[config.mk]
export PLATFORM = ihp-sg13g2
export DESIGN_NAME = ndn_prefix_tx
export DESIGN_NICKNAME = d
export VERILOG_FILES = /design/src/rtl/ndn_prefix_tx.sv
export SDC_FILE = /design/constraint.sdc
export NUM_CORES = 1
export LEC_CHECK = 0
export ABC_AREA = 1
export BUFFER_PORTS_ARGS = -buffer_cell sg13g2_buf_2
export CORE_MARGIN = 20
export CORE_UTILIZATION = 58
export CTS_BUF_LIST = sg13g2_buf_2 sg13g2_buf_4 sg13g2_buf_8
export CTS_CLUSTER_DIAMETER = 100
export DETAILED_ROUTE_END_ITERATION = 8
export GPL_ROUTABILITY_DRIVEN = 0
export PLACE_DENSITY = 0.83
export SKIP_LAST_GASP = 1
export SLEW_MARGIN = 25
export SYNTH_ARGS = -nofsm -noshare
export SYNTH_HDL_FRONTEND = slang
export SYNTH_SLANG_ARGS = --single-unit
export TNS_END_PERCENT = 30
[constraint.sdc]
create_clock -name clk -period 1.8 [get_ports clk]
set_input_delay 0.09 -clock clk [delete_from_list [all_inputs] [get_ports clk]]
set_output_delay 0.09 -clock clk [all_outputs]
set_load 0.005 [all_outputs]
[src/rtl/ndn_prefix_tx.sv]
// ndn_prefix_tx: framed bit-serial transmitter for NDN name prefixes.
// Sends a LEN_W-bit length header, then the prefix body, under backpressure.
module ndn_prefix_tx #(
  parameter int PREFIX_W  = 64,
  parameter int LEN_W     = 7,
  parameter int GAP       = 2,
  parameter bit MSB_FIRST = 1'b1
) (
  input  logic                clk,
  input  logic                rst,
  input  logic                in_valid,
  output logic                in_ready,
  input  logic [PREFIX_W-1:0] in_prefix,
  input  logic [LEN_W-1:0]    in_len,
  output logic                out_bit,
  output logic                out_valid,
  input  logic                out_ready,
  output logic                out_sof,
  output logic                out_eof,
  output logic                err_len,
  output logic                busy
);
  localparam int CW = $clog2(PREFIX_W + LEN_W);
  localparam int GW = (GAP > 1) ? $clog2(GAP) : 1;
  localparam int GL = (GAP > 0) ? GAP - 1 : 0;

  typedef enum logic [1:0] {
    S_IDLE,
    S_HDR,
    S_BODY,
    S_GAP
  } state_e;

  state_e              state_q, state_d;
  logic [PREFIX_W-1:0] prefix_q, prefix_d;
  logic [LEN_W-1:0]    len_q, len_d;
  logic [CW-1:0]       cnt_q, cnt_d;
  logic [GW-1:0]       gcnt_q, gcnt_d;
  logic                rdy_q, rdy_d;
  logic                err_q, err_d;

  logic          accept;
  logic          len_bad;
  logic          fire;
  logic          hdr_last;
  logic          body_last;
  logic [CW-1:0] bidx;
  logic [CW-1:0] bsel;
  logic [CW-1:0] hsel;

  // One counter walks header then body; body index is offset by LEN_W.
  assign accept    = (state_q == S_IDLE) && in_valid && rdy_q;
  assign len_bad   = (in_len == '0) || (in_len > LEN_W'(PREFIX_W));
  assign fire      = out_valid && out_ready;
  assign hdr_last  = cnt_q == CW'(LEN_W - 1);
  assign body_last = cnt_q == (CW'(LEN_W) + CW'(len_q) - CW'(1));
  assign bidx      = cnt_q - CW'(LEN_W);
  assign bsel      = MSB_FIRST ? (CW'(len_q) - CW'(1) - bidx) : bidx;
  assign hsel      = CW'(LEN_W - 1) - cnt_q;

  always_ff @(posedge clk or negedge rst) begin
    if (!rst) begin
      state_q  <= S_IDLE;
      prefix_q <= '0;
      len_q    <= '0;
      cnt_q    <= '0;
      gcnt_q   <= '0;
      rdy_q    <= 1'b0;
      err_q    <= 1'b0;
    end else begin
      state_q  <= state_d;
      prefix_q <= prefix_d;
      len_q    <= len_d;
      cnt_q    <= cnt_d;
      gcnt_q   <= gcnt_d;
      rdy_q    <= rdy_d;
      err_q    <= err_d;
    end
  end

  always_comb begin
    state_d  = state_q;
    prefix_d = prefix_q;
    len_d    = len_q;
    cnt_d    = cnt_q;
    gcnt_d   = gcnt_q;
    err_d    = 1'b0;
    unique case (state_q)
      S_IDLE: begin
        if (accept) begin
          prefix_d = in_prefix;
          len_d    = in_len;
          cnt_d    = '0;
          if (len_bad) err_d = 1'b1;
          else state_d = S_HDR;
        end
      end
      S_HDR: begin
        if (fire) begin
          cnt_d = cnt_q + CW'(1);
          if (hdr_last) state_d = S_BODY;
        end
      end
      S_BODY: begin
        if (fire) begin
          cnt_d = cnt_q + CW'(1);
          if (body_last) begin
            cnt_d   = '0;
            gcnt_d  = '0;
            state_d = (GAP > 0) ? S_GAP : S_IDLE;
          end
        end
      end
      S_GAP: begin
        gcnt_d = gcnt_q + GW'(1);
        if (gcnt_q == GW'(GL)) state_d = S_IDLE;
      end
      default: state_d = S_IDLE;
    endcase
    rdy_d = (state_d == S_IDLE);
  end

  always_comb begin
    out_valid = 1'b0;
    out_bit   = 1'b0;
    out_sof   = 1'b0;
    out_eof   = 1'b0;
    unique case (state_q)
      S_HDR: begin
        out_valid = 1'b1;
        out_bit   = |(len_q & (LEN_W'(1) << hsel));
        out_sof   = (cnt_q == '0);
      end
      S_BODY: begin
        out_valid = 1'b1;
        out_bit   = |(prefix_q & (PREFIX_W'(1) << bsel));
        out_eof   = body_last;
      end
      default: ;
    endcase
  end

  assign in_ready = rdy_q;
  assign err_len  = err_q;
  assign busy     = (state_q != S_IDLE);

endmodule

==> results of run 1 <==
synthesized netlist by cell type, drive strengths merged:
cell type / number
nor2: 63
nor2b: 16
o21ai: 11
mux2: 67
nand4: 5
nor3: 11
xnor2: 13
nand2b: 1
nand2: 79
xor2: 10
a22oi: 3
a21oi: 4
and2: 1
nand3: 69
dfrbpq: 83
a221oi: 1
buf: 18
or4: 1
inv: 28
nand3b: 1
cell type report:
class                      count  area (µm²)  share of cell area, %
timing repair buffer         233        2670                   23.7
clock inverter                13        70.8                  0.630
multi-input combinational    356        3880                   34.5
sequential                    83        4080                   36.3
clock buffer                  17         392                   3.49
inverter                      28         158                   1.40
timing repair:
item	CTS	global route
hold buffers	73	0
setup buffers	17	7
endpoints found under the setup margin	2	5
gates resized for setup	36	16
hold endpoints to repair	79	0
pin swaps	11	11
metal layers:
layer   part of all wire, %  vias to the layer above  global-route usage (%)
Metal1                    -                     2182                       -
Metal2                   49                     2121                    28.9
Metal3                   39                      314                    15.7
Metal4                   11                       23                    1.34
Metal5                 0.50                        -                       0
worst paths after layout:
| kind | start | endpoint | slack, ns | depth (start not counted) |
|---|---|---|---|---|
| min in group asynchronous | rst | prefix_q[1]$_DFFE_PN0P_ | 0.35 | 2 |
| max in group asynchronous | rst | prefix_q[57]$_DFFE_PN0P_ | 0.87 | 4 |
| hold reg to reg | gcnt_q$_DFFE_PN0P_ | gcnt_q$_DFFE_PN0P_ | 0.30 | 2 |
| hold / removal | in_valid | err_len$_DFF_PN0_ | 0.04 | 5 |
| setup / recovery | cnt_q[2]$_DFFE_PN0P_ | out_bit | -0.50 | 19 |
| setup reg to reg | cnt_q[2]$_DFFE_PN0P_ | cnt_q[1]$_DFFE_PN0P_ | 0.03 | 14 |
placed cells by master (no fill, tap or decap), types with 2 or more instances in the layout:
master          n
a21oi_1         2
a21oi_2         2
a22oi_1         3
buf_1          59
buf_2          91
buf_4           5
buf_8          21
dfrbpq_1       77
dfrbpq_2        6
dlygate4sd3_1  73
inv_1          38
inv_2           3
mux2_1         67
nand2_1        73
nand2_2         6
nand3_1        69
nand4_1         5
nor2_1         43
nor2_2         20
nor2b_1         8
nor2b_2         8
nor3_1         10
o21ai_1        11
xnor2_1        13
xor2_1         10
registers in the layout (all words and copies together), names as in the netlist:
register,flops
len_q,7
in_ready,1
err_len,1
gcnt_q,1
state_q,2
prefix_q,64
cnt_q,7
metrics by stage:
step / cell area [µm²] / setup TNS, ns / utilization, %
CTS: 11100 / -0.248 / 82.5
floorplan: 8200 / 0 / -
global placement: 9180 / 0 / 68.3
finish: 11200 / -0.667 / 83.6
detailed placement: 9180 / -0.0552 / 68.3
global route: 11200 / -1.31 / 83.6
worst max-delay path: cells and delay by family, from the launching register on:
| kind | cells | cell delay [ns] |
|---|---|---|
| and+or+nand+nor | 12 | 0.86 |
| buffers and inverters | 5 | 0.46 |
| xor gates and xnor gates | 2 | 0.33 |
| DFF | 1 | 0.21 |
cells by family (layout without fill, tap and decap cells):
logic type | after synthesis | after routing | synth area share [%]
simple gates | 247 | 247 | 24.5
flops | 83 | 83 | 49.6
mux | 67 | 67 | 14.8
buf+inv | 46 | 291 | 4.76
xor+xnor | 23 | 23 | 4.07
compound gates | 19 | 19 | 2.30
==> results.toml, run 1 <==
[clocking]
cts_tree = "done"
cts_buffers = 17
cts_max_level = 4
cts-root-buf = "buf_4"
worstSkewPairLatency_ns = 0.34
clk_path_buf_depth = 2
path_clk_slew_ns = 0.04
cts_num_sinks = 83

[timing]
slew_violations = 0
setup_viol = 2
drv_fanout = 1
whs_ns = 0.0383
fin_skew_ns = 0.00656
tightest_slew_ns = 0.244
slew_headroom_pct = 90.3
finalCritPeriodShare_pct = 128
setup_ws_ns = -0.498
rsz0062_at_grt = "yes"
period_needed_ns = 2.30
max_clock_freq_mhz = 435
hold_viol = 0

[route]
wl_per_cell_um = 29.8
metal3WireLength_mm = 8.58
drt-initial-drc-count = 418
via_count = 4640
wirelength_mm = 21.7
drc = 0
drt-pass1-iter-count = 4
wl_metal4_mm = 2.41
drt-metal2-wl_mm = 10.6
antenna_left = 0
viasPerCell = 6.36

[global_routing]
grt_usage_pct = 11.0
grt-ovfl-total = 0
grt_max_degree = 17
grt_pass1_vias = 4528
antenna_found_initial = 0
grt_first_pass_wirelength_mm = 31.8

[setup_path]
cp.arrival_ns = 2.21
path_cells = "xnor2_1 -> buf_2 -> nor2_2 -> inv_1 -> nand2_2 -> xnor2_1 -> inv_1 -> nand2_1 -> nor2_2 -> buf_2 -> nand3_1 -> nand2_1 -> nor2_1 -> nand2_1 -> nor2_1 -> nand2_1 -> nand3_1 -> nand2_1 -> buf_2"
crit_type = "reg -> out"
crit_top_cell = "nand2_1"
worstPathMaxFanout = 4
crit_path_top_delay_cell = "dfrbpq_2"
cp-end-kind = "output pin"
startpoint_type = "flip-flop"
cpPeakStageDelay_ns = 0.21
worst_ep_required_time_ns = 1.71

[die]
num_tap_cells = 0
core_area_um2 = 13400
start_util_pct = 61.0
rows = 30
die_y_um = 159
io_pins = 82
die-area_um2 = 25200
die_w_um = 159

[synth]
synth-seq-area-share_pct = 49.6
syn-num-nets = 560
syn-cell-area_um2 = 8200
yosysTopAreaCell = "dfrbpq_1"
ys_types = 25
ys_seq_elements = 83
postSynthAreaPerCell_um2 = 16.9
yosysWarnings = 1
syn_inst = 485
synth_top_area_share_pct = 49.6
synthTopCellsByArea = "dfrbpq_1 50%, mux2_1 15%, nand3_1 7.6%"

[placed_design]
io_buffers = 81
place_inst = 603
place_ws_ns = -0.0552
dp_hpwl_mm = 13.5

[final_layout]
antenna_cells = 0
drive_gt1_share_pct = 22.5
n_fill_cell = 401
area_growth_pct = 37.1
fin_nets = 794
fin_cells = 730

[min_path]
hp-class = "in -> reg"

[status]
violations = "fanout limit, setup timing"
status = "finished with violations"

[flow_run]
cap_violations = 0
Power of run 1 is left out: the tool's default activity adds up to more than one toggle a clock period on the data nets, which glitch-free logic cannot reach.
==> run 2: changes to the inputs <==
Settings changed: CELL_PAD_IN_SITES_DETAIL_PLACEMENT set to 0, CELL_PAD_IN_SITES_GLOBAL_PLACEMENT set to 1, CORE_UTILIZATION 58 to 46, PLACE_DENSITY 0.83 to not set, PLACE_DENSITY_LB_ADDON set to 0.1.
==> run 2 against run 1 <==
The flow still finishes with violations (fanout limit, setup timing). Sequential share of layout area fell by 0.84 points. Sequential cell count did not move. Utilization fell by 16 points. Global-route usage fell by 2.7 points. First-iteration DRC count fell by 62%. Via count fell by 11%. Die area rose by 19%. Wire length fell by 16%. Worst hold slack improved by 0.099 ns.
==> results.toml, run 2 (synthesized netlist as in run 1, its figures left out) <==
[timing]
finalCritPeriodShare_pct = 116
period_needed_ns = 2.09
setup_viol = 2
slew_violations = 0
setup_ws_ns = -0.287
max_clock_freq_mhz = 479
hold_viol = 0
tightest_slew_ns = 0.258
drv_fanout = 1
rsz0062_at_grt = "yes"
whs_ns = 0.137
fin_skew_ns = 0.00641
slew_headroom_pct = 89.7

[global_routing]
grt-ovfl-total = 0
grt_usage_pct = 8.34
grt_first_pass_wirelength_mm = 28.8
grt_max_degree = 17
grt_pass1_vias = 4541
antenna_found_initial = 0

[final_layout]
mostFrequentLayoutCell = "buf_2"
fin_nets = 819
regMostFlops = "prefix_q"
antenna_cells = 0
largest_register_ffs = 64
drive_gt1_share_pct = 24.2
fin_util_pct = 67.3
area_growth_pct = 40.2
n_fill_cell = 832
largestRegisters = "prefix_q x64, cnt_q x7, len_q x7"
final_cell_mix = "101 x buf_2, 79 x dfrbpq_1, 73 x dlygate4sd3_1"

[setup_path]
reg2regPathDepth = 15
r2r_end = "cnt_q[2]$_DFFE_PN0P_"
crit_path_start = "len_q[2]$_DFFE_PN0P_"
worstPathMaxFanout = 3
worst_ep_required_time_ns = 1.71
endpoint = "out_bit"
crit_type = "reg -> out"
cp.arrival_ns = 2.00
ff2ff_setup_slack_ns = 0.15
r2r-start = "len_q[2]$_DFFE_PN0P_"
startpoint_type = "flip-flop"
cp-end-kind = "output pin"

[route]
viasPerCell = 5.48
via_count = 4135
antenna_left = 0
wirelength_mm = 18.3
drt-pass1-iter-count = 4
drc = 0
wl_per_cell_um = 24.2
drt-initial-drc-count = 158

[min_path]
hp-start = "in_valid"
hp-class = "in -> reg"

[die]
rows = 34
die-area_um2 = 30100
die_w_um = 174
io_pins = 82
num_tap_cells = 0
start_util_pct = 48.0
die_y_um = 174
core_area_um2 = 17100

[flow_run]
cap_violations = 0

[clocking]
cts-root-buf = "buf_4"
cts_buffers = 17
cts_max_level = 4
worstSkewPairLatency_ns = 0.34
clk_path_buf_depth = 2
path_clk_slew_ns = 0.04
cts_tree = "done"
cts_num_sinks = 83

[status]
status = "finished with violations"
violations = "fanout limit, setup timing"

[placed_design]
dp_hpwl_mm = 13.9
io_buffers = 81
==> run 2: cell count changes in the layout (fill, tap and decap cells not counted), sizes merged <==
cell  before  now
buf      177  202
==> run 2: timing repair <==
action,4_1_cts,5_1_grt
endpoints found under the setup margin,2,10
resized for setup,42,20
setup buffers,12,5
pin swaps,16,16
hold buffers,72,1
hold endpoints to repair,75,2
==> run 2: cell type report <==
| class | instances | area [µm²] | share of cell area (%) |
|---|---|---|---|
| Inverter | 28 | 160 | 1.39 |
| Sequential cell | 83 | 4070 | 35.4 |
| Timing Repair Buffer | 258 | 2900 | 25.2 |
| Clock inverter | 13 | 70.8 | 0.616 |
| Clock buffer | 17 | 392 | 3.41 |
| Multi-Input combinational cell | 356 | 3900 | 34.0 |
==> run 2: worst min-delay path by stage <==
stage,end,slack (ns),cells past startpoint
finish,err_len$_DFF_PN0_,0.14,6
global route,err_len$_DFF_PN0_,0.13,6
CTS,prefix_q[28]$_DFFE_PN0P_,0.02,1
detailed placement,len_q[4]$_DFFE_PN0P_,0.27,3
global placement,len_q[1]$_DFFE_PN0P_,0.27,3
floorplan,cnt_q[0]$_DFFE_PN0P_,0.19,0
==> run 2: worst max-delay path: stages, from the launching register on <==
cell      delay (ns)
dfrbpq_2        0.19
xnor2_1         0.15
buf_1           0.10
buf_1           0.07
buf_1           0.06
buf_1           0.06
buf_1           0.06
buf_1           0.07
nor2_2          0.07
nor2b_2         0.14
buf_2           0.10
nand3_1         0.08
nand2_1         0.05
nor2_1          0.04
nand2_1         0.05
nor2_2          0.04
nand2_2         0.04
nand3_1         0.14
nand2_1         0.06
buf_2           0.08
==> run 2: through the flow <==
stage	setup slack, ns	area, µm²	instances	setup TNS [ns]
finish	-0.287	11500	755	-0.339
global route	-0.442	11500	755	-0.660
CTS	-0.230	11400	749	-0.290
detailed placement	0.00607	9480	636	0
global placement	0.0632	9480	636	0
floorplan	0.266	8200	485	0
==> run 2: metal layers <==
layer   vias up  track usage, %  wire, µm
Metal5        -               0         0
Metal2     1858            21.5     10100
Metal1     2223               -         -
Metal4        0           0.209       423
Metal3       54            12.8      7750
Power of run 2 is left out for the same reason.
==> run 3: changes to the inputs <==
Settings changed: MAX_ROUTING_LAYER set to Metal4.
==> run 3 against run 2 <==
Critical path depth unchanged. Global-route usage grew 3.3 points. Critical path type unchanged. Cell area unchanged. Wire length rose by 0.27%. The flow still finishes with violations (fanout limit, setup timing). Die area unchanged. Sequential share of layout area did not move. Non-clock buffer count unchanged. Worst hold slack about the same.
==> results.toml, run 3 (synthesized netlist as in run 1, its figures left out) <==
[status]
status = "finished with violations"
violations = "fanout limit, setup timing"

[setup_path]
cp-end-kind = "output pin"
cp.arrival_ns = 1.98
startpoint_type = "flip-flop"
worst_ep_required_time_ns = 1.71
worstPathMaxFanout = 3
crit_type = "reg -> out"

[die]
rows = 34
die-area_um2 = 30100
io_pins = 82
core_area_um2 = 17100
start_util_pct = 48.0
die_y_um = 174
die_w_um = 174
num_tap_cells = 0

[route]
drt-pass1-iter-count = 5
viasPerCell = 5.48
drt-initial-drc-count = 136
wirelength_mm = 18.3
wl_per_cell_um = 24.3
via_count = 4141
drc = 0
antenna_left = 0

[timing]
fin_skew_ns = 0.00422
setup_ws_ns = -0.268
slew_violations = 0
period_needed_ns = 2.07
tightest_slew_ns = 0.255
finalCritPeriodShare_pct = 115
max_clock_freq_mhz = 483
setup_viol = 2
drv_fanout = 1
slew_headroom_pct = 89.8
hold_viol = 0
rsz0062_at_grt = "yes"
finalSetupTns_ns = -0.305

[clocking]
cts_buffers = 17
cts_max_level = 4
cts_tree = "done"
cts-root-buf = "buf_4"
worstSkewPairLatency_ns = 0.34
cts_num_sinks = 83
clk_path_buf_depth = 2
path_clk_slew_ns = 0.04

[final_layout]
largestRegisters = "prefix_q x64, cnt_q x7, len_q x7"
mostFrequentLayoutCell = "buf_2"
final_cell_mix = "101 x buf_2, 79 x dfrbpq_1, 73 x dlygate4sd3_1"
drive_gt1_share_pct = 24.2
largest_register_ffs = 64
area_growth_pct = 40.2
fin_nets = 819
antenna_cells = 0
regMostFlops = "prefix_q"

[min_path]
hp-class = "in -> reg"

[global_routing]
grt_usage_pct = 11.6
grt_max_degree = 17
grt-ovfl-total = 0
grt_pass1_vias = 4554
grt_first_pass_wirelength_mm = 28.9
antenna_found_initial = 0

[placed_design]
dp_hpwl_mm = 13.9
place_ws_ns = 0.00607
io_buffers = 81

[flow_run]
cap_violations = 0
-- run 3: cell counts in the layout (fill, tap and decap cells not counted) --
Identical to the previous run, type by type.
-- run 3: layout make-up --
cell class / count / area [µm²]
clock buffers: 17 / 392
clock inverters: 13 / 70.8
fillers: 832 / 5590
inverters: 28 / 160
multi-input cells: 356 / 3900
flip-flops and latches: 83 / 4070
repair buffers: 258 / 2900
-- run 3: path summary, 6_finish.rpt --
check / from / end / slack (ns) / cells after the start
setup / recovery: len_q[2]$_DFFE_PN0P_ / out_bit / -0.27 / 19
hold / removal: in_valid / err_len$_DFF_PN0_ / 0.14 / 6
setup reg to reg: len_q[2]$_DFFE_PN0P_ / cnt_q[2]$_DFFE_PN0P_ / 0.14 / 15
hold reg to reg: gcnt_q$_DFFE_PN0P_ / gcnt_q$_DFFE_PN0P_ / 0.30 / 2
max in group asynchronous: rst / prefix_q[63]$_DFFE_PN0P_ / 0.92 / 4
min in group asynchronous: rst / prefix_q[28]$_DFFE_PN0P_ / 0.38 / 2
-- run 3: layer usage --
layer   up-vias  GRT usage [%]  routed length, µm
Metal1     2219              -                  -
Metal2     1858           21.8              10200
Metal3       64           12.6               7710
Metal4        0          0.209                438
Metal5        -              -                  0
-- run 3: timing repair --
action / 4_1_cts / 5_1_grt
setup buffers: 12 / 5
hold buffers: 72 / 1
pin swaps: 16 / 18
hold endpoints to repair: 75 / 2
gates resized for setup: 42 / 20
endpoints found under the setup margin: 2 / 10
-- run 3: metrics by stage --
stage | util (%) | cells | hold slack [ns] | area, µm²
after floorplan | - | 485 | 0.187 | 8200
after global placement | 55.5 | 636 | 0.271 | 9480
after detailed placement | 55.5 | 636 | 0.273 | 9480
after CTS | 66.5 | 749 | 0.0167 | 11400
after global routing | 67.3 | 755 | 0.136 | 11500
final | 67.3 | 755 | 0.138 | 11500
-- run 3: critical path, stage by stage, from the launching register on --
cell	delay [ns]
dfrbpq_2	0.19
xnor2_1	0.15
buf_1	0.10
buf_1	0.07
buf_1	0.06
buf_1	0.06
buf_1	0.06
buf_1	0.08
nor2_2	0.07
nor2b_2	0.14
buf_2	0.10
nand3_1	0.08
nand2_1	0.05
nor2_1	0.04
nand2_1	0.05
nor2_2	0.04
nand2_2	0.04
nand3_1	0.13
nand2_1	0.06
buf_2	0.08
Power of run 3 is left out for the same reason.
